===== config.mk =====
export PLATFORM = ihp-sg13g2
export DESIGN_NAME = regfile_mp
export DESIGN_NICKNAME = d
export VERILOG_FILES = /design/src/rtl/regfile_mp.sv
export SDC_FILE = /design/constraint.sdc
export NUM_CORES = 1
export LEC_CHECK = 0
export BUFFER_PORTS_ARGS = -buffer_cell sg13g2_buf_2
export CELL_PAD_IN_SITES_DETAIL_PLACEMENT = 1
export CELL_PAD_IN_SITES_GLOBAL_PLACEMENT = 1
export CORE_ASPECT_RATIO = 0.9
export CORE_UTILIZATION = 40
export CTS_CLUSTER_DIAMETER = 100
export CTS_CLUSTER_SIZE = 7
export DETAILED_ROUTE_END_ITERATION = 7
export PLACE_DENSITY = 0.75
export SYNTH_ARGS = -nofsm -noshare
export SYNTH_HDL_FRONTEND = slang
export SYNTH_SLANG_ARGS = --single-unit
export TNS_END_PERCENT = 10

===== constraint.sdc =====
create_clock -name clk -period 1.4 [get_ports clk]
set_clock_uncertainty 0.15 [all_clocks]
set_input_delay 0.14 -clock clk [delete_from_list [all_inputs] [get_ports clk]]
set_output_delay 0.14 -clock clk [all_outputs]
set_load 0.01 [all_outputs]

===== src/rtl/regfile_mp.sv =====
// Multi-ported architectural register file: two async read ports, one write port, pending scoreboard,
// sequenced post-reset clear. Define REGFILE_ZERO_REG_EN to hardwire entry 0 to zero.
module regfile_mp #(
    parameter int DATA_W = 32,
    parameter int ADDR_W = 5,
    parameter bit BYPASS = 1'b1
) (
    input  logic              clk,
    input  logic              Reset,
    input  logic [ADDR_W-1:0] rd_addr_a,
    input  logic [ADDR_W-1:0] rd_addr_b,
    output logic [DATA_W-1:0] rd_data_a,
    output logic [DATA_W-1:0] rd_data_b,
    output logic              busy_a,
    output logic              busy_b,
    input  logic              wr_en,
    input  logic [ADDR_W-1:0] wr_addr,
    input  logic [DATA_W-1:0] wr_data,
    input  logic              rsv_en,
    input  logic [ADDR_W-1:0] rsv_addr,
    output logic              ready,
    output logic              wr_orphan
);

    localparam int DEPTH = 2 ** ADDR_W;

`ifdef REGFILE_ZERO_REG_EN
    localparam bit ZERO_REG = 1'b1;
`else
    localparam bit ZERO_REG = 1'b0;
`endif

    typedef enum logic {
        ST_CLEAR = 1'b0,
        ST_RUN   = 1'b1
    } state_t;

    state_t                  state_r;
    state_t                  state_nxt_s;
    logic [ADDR_W-1:0]       clr_cnt_r;
    logic [DATA_W-1:0]       mem_r [DEPTH];
    logic [DEPTH-1:0]        pending_r;
    logic                    orphan_r;
    logic                    run_s;
    logic                    wr_acc_s;
    logic                    rsv_acc_s;
    logic [1:0][ADDR_W-1:0]  rd_addr_s;
    logic [1:0][DATA_W-1:0]  rd_data_s;
    logic [1:0]              busy_s;

    function automatic logic is_zero_reg(input logic [ADDR_W-1:0] addr);
        return ZERO_REG && (addr == {ADDR_W{1'b0}});
    endfunction

    assign run_s     = (state_r == ST_RUN);
    assign wr_acc_s  = run_s && wr_en && !is_zero_reg(wr_addr);
    assign rsv_acc_s = run_s && rsv_en && !is_zero_reg(rsv_addr);
    assign rd_addr_s = {rd_addr_b, rd_addr_a};

    // State register and clear counter; the counter parks at its last entry
    always_ff @(posedge clk) begin
        if (!Reset) begin
            state_r   <= ST_CLEAR;
            clr_cnt_r <= {ADDR_W{1'b0}};
        end else begin
            state_r <= state_nxt_s;
            if ((state_r == ST_CLEAR) && (clr_cnt_r != {ADDR_W{1'b1}})) begin
                clr_cnt_r <= clr_cnt_r + 1'b1;
            end
        end
    end

    // Next-state: leave CLEAR once the final entry is being zeroed
    always_comb begin
        state_nxt_s = state_r;
        case (state_r)
            ST_CLEAR: begin
                if (clr_cnt_r == {ADDR_W{1'b1}}) begin
                    state_nxt_s = ST_RUN;
                end else begin
                    state_nxt_s = ST_CLEAR;
                end
            end
            ST_RUN:  state_nxt_s = ST_RUN;
            default: state_nxt_s = ST_CLEAR;
        endcase
    end

    // Storage array: sequential zeroing during CLEAR, writeback port during RUN
    always_ff @(posedge clk) begin
        if (Reset) begin
            if (state_r == ST_CLEAR) begin
                mem_r[clr_cnt_r] <= {DATA_W{1'b0}};
            end else if (wr_acc_s) begin
                mem_r[wr_addr] <= wr_data;
            end
        end
    end

    // Scoreboard and orphan flag; the reserve update comes last so it wins a same-address collision
    always_ff @(posedge clk) begin
        if (!Reset) begin
            pending_r <= {DEPTH{1'b0}};
            orphan_r  <= 1'b0;
        end else begin
            orphan_r <= wr_acc_s && !pending_r[wr_addr];
            if (wr_acc_s) begin
                pending_r[wr_addr] <= 1'b0;
            end
            if (rsv_acc_s) begin
                pending_r[rsv_addr] <= 1'b1;
            end
        end
    end

    // Read ports with optional same-cycle forwarding of the write data
    always_comb begin
        rd_data_s = {2 * DATA_W{1'b0}};
        busy_s    = 2'b00;
        for (int p = 0; p < 2; p++) begin
            if (!run_s || is_zero_reg(rd_addr_s[p])) begin
                rd_data_s[p] = {DATA_W{1'b0}};
                busy_s[p]    = 1'b0;
            end else if (BYPASS && wr_acc_s && (wr_addr == rd_addr_s[p])) begin
                rd_data_s[p] = wr_data;
                busy_s[p]    = rsv_acc_s && (rsv_addr == rd_addr_s[p]);
            end else begin
                rd_data_s[p] = mem_r[rd_addr_s[p]];
                busy_s[p]    = pending_r[rd_addr_s[p]];
            end
        end
    end

    assign rd_data_a = rd_data_s[0];
    assign rd_data_b = rd_data_s[1];
    assign busy_a    = busy_s[0];
    assign busy_b    = busy_s[1];
    assign ready     = run_s;
    assign wr_orphan = orphan_r;

endmodule


Word level (Yosys, flattened, before mapping)
Memories as Yosys holds them, arrays and structs flattened. Index checks and enable logic that the tools add are counted.

Add/sub/neg operators: 1. Magnitude comparators: 6. Equal/unequal tests: 6. Multiplexer cells: 33. Bitwise operators: 4. Reduce and logical (&&, ||, !) cells: 12.

Operators with widths (count): 32-bit two-way mux (8); 32-bit AND (1); 32-bit inverter (1); 32-bit OR (1); 32-bit OR reduction (1); 5-bit by 6-bit less-than comparator with 1-bit output, second input constant (4); 5-bit equality test (4); 1-bit two-way mux (18); 1-bit binary-select mux with 5-bit select (3); 1-bit demux with 5-bit select (2); 5-bit by 1-bit >= comparator with 1-bit output, second input constant (2); 1-bit logical AND (10); 5-bit by 1-bit adder with 5-bit output, second input constant (1); 5-bit equality test, second input constant (1); 5-bit two-way mux (1); 5-bit != test, second input constant (1); 1-bit one-hot mux with 2 select lines (1); 1-bit zero test (1); 1-bit inverter (1).

Register bits: 39. Memory bits (writable): 1024. Input bits: 56. Output and inout bits: 68. Word-level logic and storage cells: 67. Memories: 1.

Memory list: mem_r (words 32, bits a word 32, rd ports 2, clocked after Yosys merged registers in 0, write ports 1, RTL line 41) `logic [DATA_W-1:0] mem_r [DEPTH];`.

Depth between registers and ports, before layout
Gate-level depths: netlist (run 1).

Word-level depth: 10. Depth in mapped cells: 12. Gate-level depth less buffers: 6.

Worst setup path before layout (run 1)
No wires, ideal clock.

Kind: reg2reg. Start point: register state_r (netlist: ready). End point: memory mem_r[23][31]. Setup time: 0.130 ns. Arrival time: 1.230 ns. Data required time: 1.120 ns. Setup slack: -0.110 ns. Cell stages (with the launch flop): 11. Path buffers: 5. Period minus slack after synthesis: 1.510 ns. Path through: dfrbpq_1 > buf_8 > and3_2 > buf_8 > mux2_2 > buf_8 > nor2_2 > nand2_2 > buf_8 > buf_16 > o21ai_1.

Longest elaborated chain between the ends: 7. Elaborated cells on any way between the ends: 12. Those cells by class: mux: 10; reduce/logical: 2.

RTL lines: start: declaration (RTL line 38) `state_t state_r;`; start signal: assignment (RTL line 66) `state_r <= state_nxt_s;`; 1-bit logical AND (RTL line 56) `assign wr_acc_s = run_s && wr_en && !is_zero_reg(wr_addr);`; 1-bit two-way mux (RTL line 94) `end else if (wr_acc_s) begin`; 1-bit two-way mux (RTL line 92) `if (state_r == ST_CLEAR) begin`; 1-bit two-way mux (RTL line 91) `if (Reset) begin`; 1-bit two-way mux (implied by the code) (RTL line 95) `mem_r[wr_addr] <= wr_data;`; 32-bit OR reduction (no source line); 32-bit two-way mux (no source line) (tied with other cells); end: declaration (RTL line 41).

Several ways; a longest one is shown, not always the timed one.

==> impl_metrics.yaml, run 1 <==
status:
  run_status: "complete, but fails checks"
  violations: "max-fanout violations, negative setup slack"
die:
  die_h_um: 541
  ios: 124
  core_region_area_um2: 282000
  initial_utilization_pct: 40.3
  die_area_um2: 323000
  taps: 0
  rows: 133
  die_width_um: 597
clock_network:
  clock-sinks: 1063
  insertion_delay_ns: 0.44
  clock_path_buffers: 4
  cts_root_buf: "buf_16"
  postCtsHoldBufs: 42
  clk_pin_slew_ns: 0.02
  numCtsBuffers: 203
  htree_levels: 5
  tritoncts: "built"
routing:
  num_vias: 54700
  via_per_inst: 6.75
  drcViolationCount: 0
  drt-pass1-iter-count: 5
  drt_iter0_drc: 4360
  ant_nets: 0
  drt_wl_total_mm: 349
  wl_per_cell_um: 43.0
sta:
  fin_crit_ns: 2.12
  holdWs_ns: 0.128
  period_share_pct: 152
  fin_ws_ns: -0.722
  finalHoldViolCount: 0
  max_freq_mhz: 471
  tns_ns: -496.73
  setup_viol: 1122
  drv_fanout: 1
  rsz0062_at_grt: "true"
  maxSlewHeadroom_pct: 83.8
  tightest_slew_ns: 0.407
  final_max_slew_viol_count: 0
critical_path:
  worstPathMaxFanout: 2
  cp_data_arrival_time_ns: 1.83
  critPathKind: "flop to output pin"
  cpMostUsedCell: "o21ai_1"
  slowest_delay_ns: 0.37
  end_kind: "output pin"
  rrSetupSlack_ns: -0.58
  path_cells: "buf_1 > mux4_1 > nand4_1 > o21ai_1 > o21ai_1 > nand3_1 > buf_4 > buf_2"
  worstReg2RegEnd: "mem_r[21][13]"
  path_delay_family: "simple AND/OR/NAND/NOR gates"
  critPathLaunchType: "flop"
  worst-path-buf-inv: 3
  required_ns: 1.11
  cpMaxStageDelayCell: "nand4_1"
  worstRegToRegCells: 13
  rr_startpoint: "ready"
cells_and_area:
  fillers: 17800
  nNetsFinal: 8144
  areaGrowthSynthToFinish_pct: 28.8
  layout.area.seq_um2: 52200
  antenna_cells: 0
  design_area_um2: 146000
  drive_above_1_share_pct: 20.5
  post-route-util_pct: 51.8
  multi_input_area_um2: 49900
global_route:
  antenna_found_initial: 1
  grt_max_degree: 17
  grt_pass1_wl_mm: 487
  grt_pass1_vias: 54400
  overflow: 0
  track_usage_pct: 13.3
synthesis:
  yosysWarnings: 1
  ys_ff_latch: 1063
  synth_top_area_share_pct: 45.9
  ys.flop_type: "dfrbpq_1"
  yosysMostFrequentCell: "o21ai_1"
  synthCells: 5561
  avgSynthCellArea_um2: 20.4
  ys_types: 40
  yosysTopAreaCell: "dfrbpq_1"
  synth_common_cells: "1232 x o21ai_1, 1169 x nand2_1, 1063 x dfrbpq_1"
  synthTopCellsByArea: "dfrbpq_1 46%, mux4_1 18%, o21ai_1 9.8%, nand2_1 7.5%, buf_8 4.0%"
  synth.cell_area_um2: 114000
  ys_seq_area_share_pct: 45.9
worst_hold_path:
  holdPathStages: 7
  min_to: "wr_orphan"
  min_from: "Reset"
  hold_path_class: "input pin to flop"
placement:
  post-dp-hpwl_mm: 261
  place.gp.congestion: 0.489
  place_area_um2: 133000
  portBuffers: 123
power_and_ir_drop:
  finalPower_w: 0.0792
  cellLeakagePower_nw: 8840
  p_per_area_nw_per_um2: 542
  peakVddDrop_mv: 18.8
job:
  drv_cap: 0
## state kept, by name, indices dropped and copies added (netlist names)
name and count:
clr_cnt_r 5, mem_r 1024, pending_r 32, ready 1, wr_orphan 1
## through the flow
| step | setup WS (ns) | instances |
|---|---|---|
| 5_1_grt | -0.913 | 8100 |
| 4_1_cts | -0.810 | 8056 |
| 3_3_place_gp | -0.856 | 7751 |
| 3_5_place_dp | -0.872 | 7752 |
| 2_1_floorplan | -0.0748 | 6623 |
| 6_report | -0.722 | 8100 |
## where the power goes
group / switching [W] / internal (W) / total (W)
logic: 0.00244 / 0.00284 / 0.00528
clock network: 0.0108 / 0.0219 / 0.0327
registers: 0.0000187 / 0.0412 / 0.0412
## logic make-up (layout without fill, tap and decap cells)
group / after synthesis / count (layout) / share of synthesized area, %
AND/OR/NAND/NOR: 1710 / 1710 / 11.7
AO/OA/AOI/OAI: 1468 / 1468 / 12.0
flip-flops: 1063 / 1063 / 45.9
buffers and inverters: 664 / 2141 / 10.8
multiplexers: 634 / 634 / 19.3
XOR/XNOR: 21 / 21 / 0.268
other: 1 / 1063 / 0.00639
## how the worst max path moves through the flow
| stage | end | start | slack [ns] | depth (start not counted) |
|---|---|---|---|---|
| 2_1_floorplan | mem_r[3][31] | ready | -0.07 | 12 |
| 3_3_place_gp | rd_data_b[7] | rd_addr_b[2] | -0.86 | 11 |
| 3_5_place_dp | rd_data_b[7] | rd_addr_b[2] | -0.87 | 11 |
| 4_1_cts | rd_data_a[15] | ready | -0.81 | 10 |
| 5_1_grt | rd_data_b[3] | ready | -0.91 | 10 |
| 6_report | rd_data_b[7] | mem_r[29][7] | -0.72 | 8 |
## per-layer routing
layer	vias up	routed length, um	part of all wire, %	global-route usage, %
Metal3	2410	144000	41	20.3
Metal5	-	483	0.14	0
Metal1	25300	-	-	-
Metal2	26900	181000	52	33.3
Metal4	41	23600	6.8	1.00
## cells in the final DEF, fill, tap and decap left out, types with 5 or more instances in the layout
cell | synthesis | routed
a21o_1 | 25 | 25
a21oi_1 | 138 | 95
a21oi_2 | 0 | 43
a221oi_1 | 12 | 12
a22oi_1 | 61 | 61
and2_1 | 41 | 39
and3_1 | 9 | 9
buf_1 | 174 | 699
buf_16 | 92 | 285
buf_2 | 83 | 365
buf_4 | 101 | 310
buf_8 | 192 | 416
dfrbpq_1 | 1063 | 1005
dfrbpq_2 | 0 | 58
dlygate4sd3_1 | 0 | 42
inv_1 | 20 | 19
mux2_1 | 107 | 101
mux2_2 | 3 | 9
mux4_1 | 524 | 524
nand2_1 | 1169 | 1061
nand2_2 | 32 | 140
nand2b_1 | 102 | 100
nand3_1 | 86 | 86
nand4_1 | 30 | 30
nor2_1 | 166 | 157
nor2_2 | 7 | 16
nor2b_1 | 11 | 9
nor3_1 | 20 | 17
nor3_2 | 2 | 5
o21ai_1 | 1232 | 1232
or2_1 | 19 | 19
tiehi | 1 | 1063
xnor2_1 | 6 | 6
xor2_1 | 15 | 15
## timing repair
item                                     CTS  global route
gates resized for setup                  275           121
pin swaps                                 94            62
hold endpoints to repair                 965             1
endpoints found under the setup margin  1091          1124
setup buffers                             58            52
## layout make-up
| type | instances | area share [%] |
|---|---|---|
| clock inverters | 2 | 0.00868 |
| clock buffers | 215 | 6.56 |
| tie cells | 1063 | 5.27 |
| inverters | 22 | 0.0893 |
| repair buffers | 1902 | 18.3 |
| multi-input cells | 3833 | 34.1 |
| flip-flops and latches | 1063 | 35.7 |
## worst min-delay path, stage by stage
cell and delay (ns):
buf_2 0.09, nand3_1 0.06, buf_4 0.10, buf_1 0.08
buf_1 0.08, buf_1 0.07, a221oi_1 0.05
No activity file was read; power rests on OpenSTA's default activity.
==> inputs of run 2 (changes only) <==
--- a/config.mk
+++ b/config.mk
@@ -13,7 +13,7 @@
 export CTS_CLUSTER_DIAMETER = 100
 export CTS_CLUSTER_SIZE = 7
 export DETAILED_ROUTE_END_ITERATION = 7
-export PLACE_DENSITY = 0.75
+export PLACE_DENSITY = 0.66
 export SYNTH_ARGS = -nofsm -noshare
 export SYNTH_HDL_FRONTEND = slang
 export SYNTH_SLANG_ARGS = --single-unit
==> run 2 against run 1 <==
  * Critical path depth grew 2
  * Clock power hardly changed
  * Flip-flop and latch count is the same
  * Highest routed layer unchanged
  * The flow finishes with violations (negative hold slack, max-fanout violations, negative setup slack)
  * Largest cell class unchanged
==> impl_metrics.yaml, run 2 (synthesis results as in run 1) <==
cells_and_area:
  nNetsFinal: 8291
  reg_top3: "mem_r: 1024 flops, pending_r: 32 flops, clr_cnt_r: 5 flops"
  multi_input_area_um2: 49900
  fillers: 17500
  layout.area.seq_um2: 52100
  areaGrowthSynthToFinish_pct: 31.4
  layout_commonest_cell: "o21ai_1"
  largest_reg_flops: 1024
  final_cell_mix: "1232 x o21ai_1, 1063 x tiehi, 1046 x nand2_1"
  regMostFlops: "mem_r"
  drive_above_1_share_pct: 19.8
global_route:
  grt_pass1_wl_mm: 484
  grt_pass1_vias: 54200
  track_usage_pct: 13.4
  overflow: 0
  grt_max_degree: 17
  antenna_found_initial: 1
die:
  die_width_um: 597
  rows: 133
  die_h_um: 541
  taps: 0
  die_area_um2: 323000
  initial_utilization_pct: 40.3
  ios: 124
  core_region_area_um2: 282000
routing:
  ant_nets: 0
  drcViolationCount: 0
  drt_iter0_drc: 3525
  drt_wl_total_mm: 345
  wl_per_cell_um: 41.8
  num_vias: 52900
  drt-pass1-iter-count: 5
  via_per_inst: 6.41
worst_hold_path:
  min_from: "Reset"
  hold_path_class: "input pin to flop"
critical_path:
  critPathKind: "flop to output pin"
  crit_path_start: "ready"
  worstPathMaxFanout: 8
  required_ns: 1.11
  critPathLaunchType: "flop"
  cp_data_arrival_time_ns: 1.80
  rr_startpoint: "ready"
  end_kind: "output pin"
clock_network:
  clock-sinks: 1063
  postCtsHoldBufs: 41
  numCtsBuffers: 203
  clock_path_buffers: 4
  tritoncts: "built"
  clk_pin_slew_ns: 0.02
  htree_levels: 5
  cts_root_buf: "buf_16"
  insertion_delay_ns: 0.43
power_and_ir_drop:
  p_per_area_nw_per_um2: 532
  cellLeakagePower_nw: 8760
  finalPower_w: 0.0793
  peakVddDrop_mv: 35.2
sta:
  fin_ws_ns: -0.688
  period_share_pct: 149
  drv_fanout: 2
  holdWs_ns: -0.107
  max_freq_mhz: 479
  setup_viol: 1123
  finalHoldViolCount: 1
  tightest_slew_ns: 0.400
  fin_crit_ns: 2.09
  rsz0062_at_grt: "true"
  maxSlewHeadroom_pct: 84.0
  final_max_slew_viol_count: 0
placement:
  portBuffers: 123
  pre_cts_slack_ns: -1.22
  place.gp.congestion: 0.485
  post-dp-hpwl_mm: 267
status:
  violations: "negative hold slack, max-fanout violations, negative setup slack"
  run_status: "complete, but fails checks"
job:
  drv_cap: 0
[run 2: worst max-delay path, cell delays in order (launching register included)]
cell and delay [ns]:
dfrbpq_2 0.22, nand2_2 0.08, nor4_2 0.17, buf_8 0.15, buf_1 0.09, buf_8 0.07, buf_8 0.06, buf_16 0.07
nor3_2 0.04, nor3_2 0.23, buf_2 0.16
[run 2: cell type report]
type / instances / share of cell area [%]
Multi-Input combinational cell: 3833 / 33.4
Tie cell: 1063 / 5.17
Clock inverter: 5 / 0.0182
Sequential cell: 1063 / 34.9
Timing Repair Buffer: 2049 / 19.9
Inverter: 22 / 0.0924
Clock buffer: 215 / 6.43
Antenna cell: 6 / 0.0219
[run 2: per-layer routing]
layer   vias to the layer above  track usage (%)  routed length (um)
Metal1                    25700                -                   -
Metal5                        -                0                 337
Metal2                    25700             32.1              178000
Metal4                       31            0.786               15000
Metal3                     1445             21.5              152000
[run 2: what timing repair did]
action                                 4_1_cts  5_1_grt
setup endpoints to repair                 1106     1123
setup buffers                               60       31
resized for setup                          366       78
pin swaps                                   78       35
endpoints found under the hold margin      977        1
[run 2: report_power, final]
| part | total (W) | internal, W | switching, W |
|---|---|---|---|
| clock | 0.0328 | 0.0220 | 0.0108 |
| combinational | 0.00537 | 0.00291 | 0.00246 |
| sequential | 0.0412 | 0.0412 | 0.0000171 |
[run 2: path summary, 6_finish.rpt]
path | cells after the start | endpoint | slack [ns]
worst min-delay path | 4 | wr_orphan | -0.11
worst max register to register | 13 | mem_r[30][15] | -0.62
worst min register to register | 2 | mem_r[12][19] | 0.14
worst max-delay path | 10 | rd_data_a[30] | -0.69
[run 2: stage by stage]
stage / std cells / instance area (um^2) / setup TNS, ns / utilization (%)
after floorplan: 6623 / 122000 / -58.33 / -
after global placement: 7915 / 135000 / -457.95 / 47.7
after detailed placement: 7918 / 135000 / -482.31 / 47.7
after CTS: 8229 / 149000 / -556.64 / 52.7
after global routing: 8250 / 149000 / -673.25 / 52.9
final: 8256 / 149000 / -563.47 / 52.9
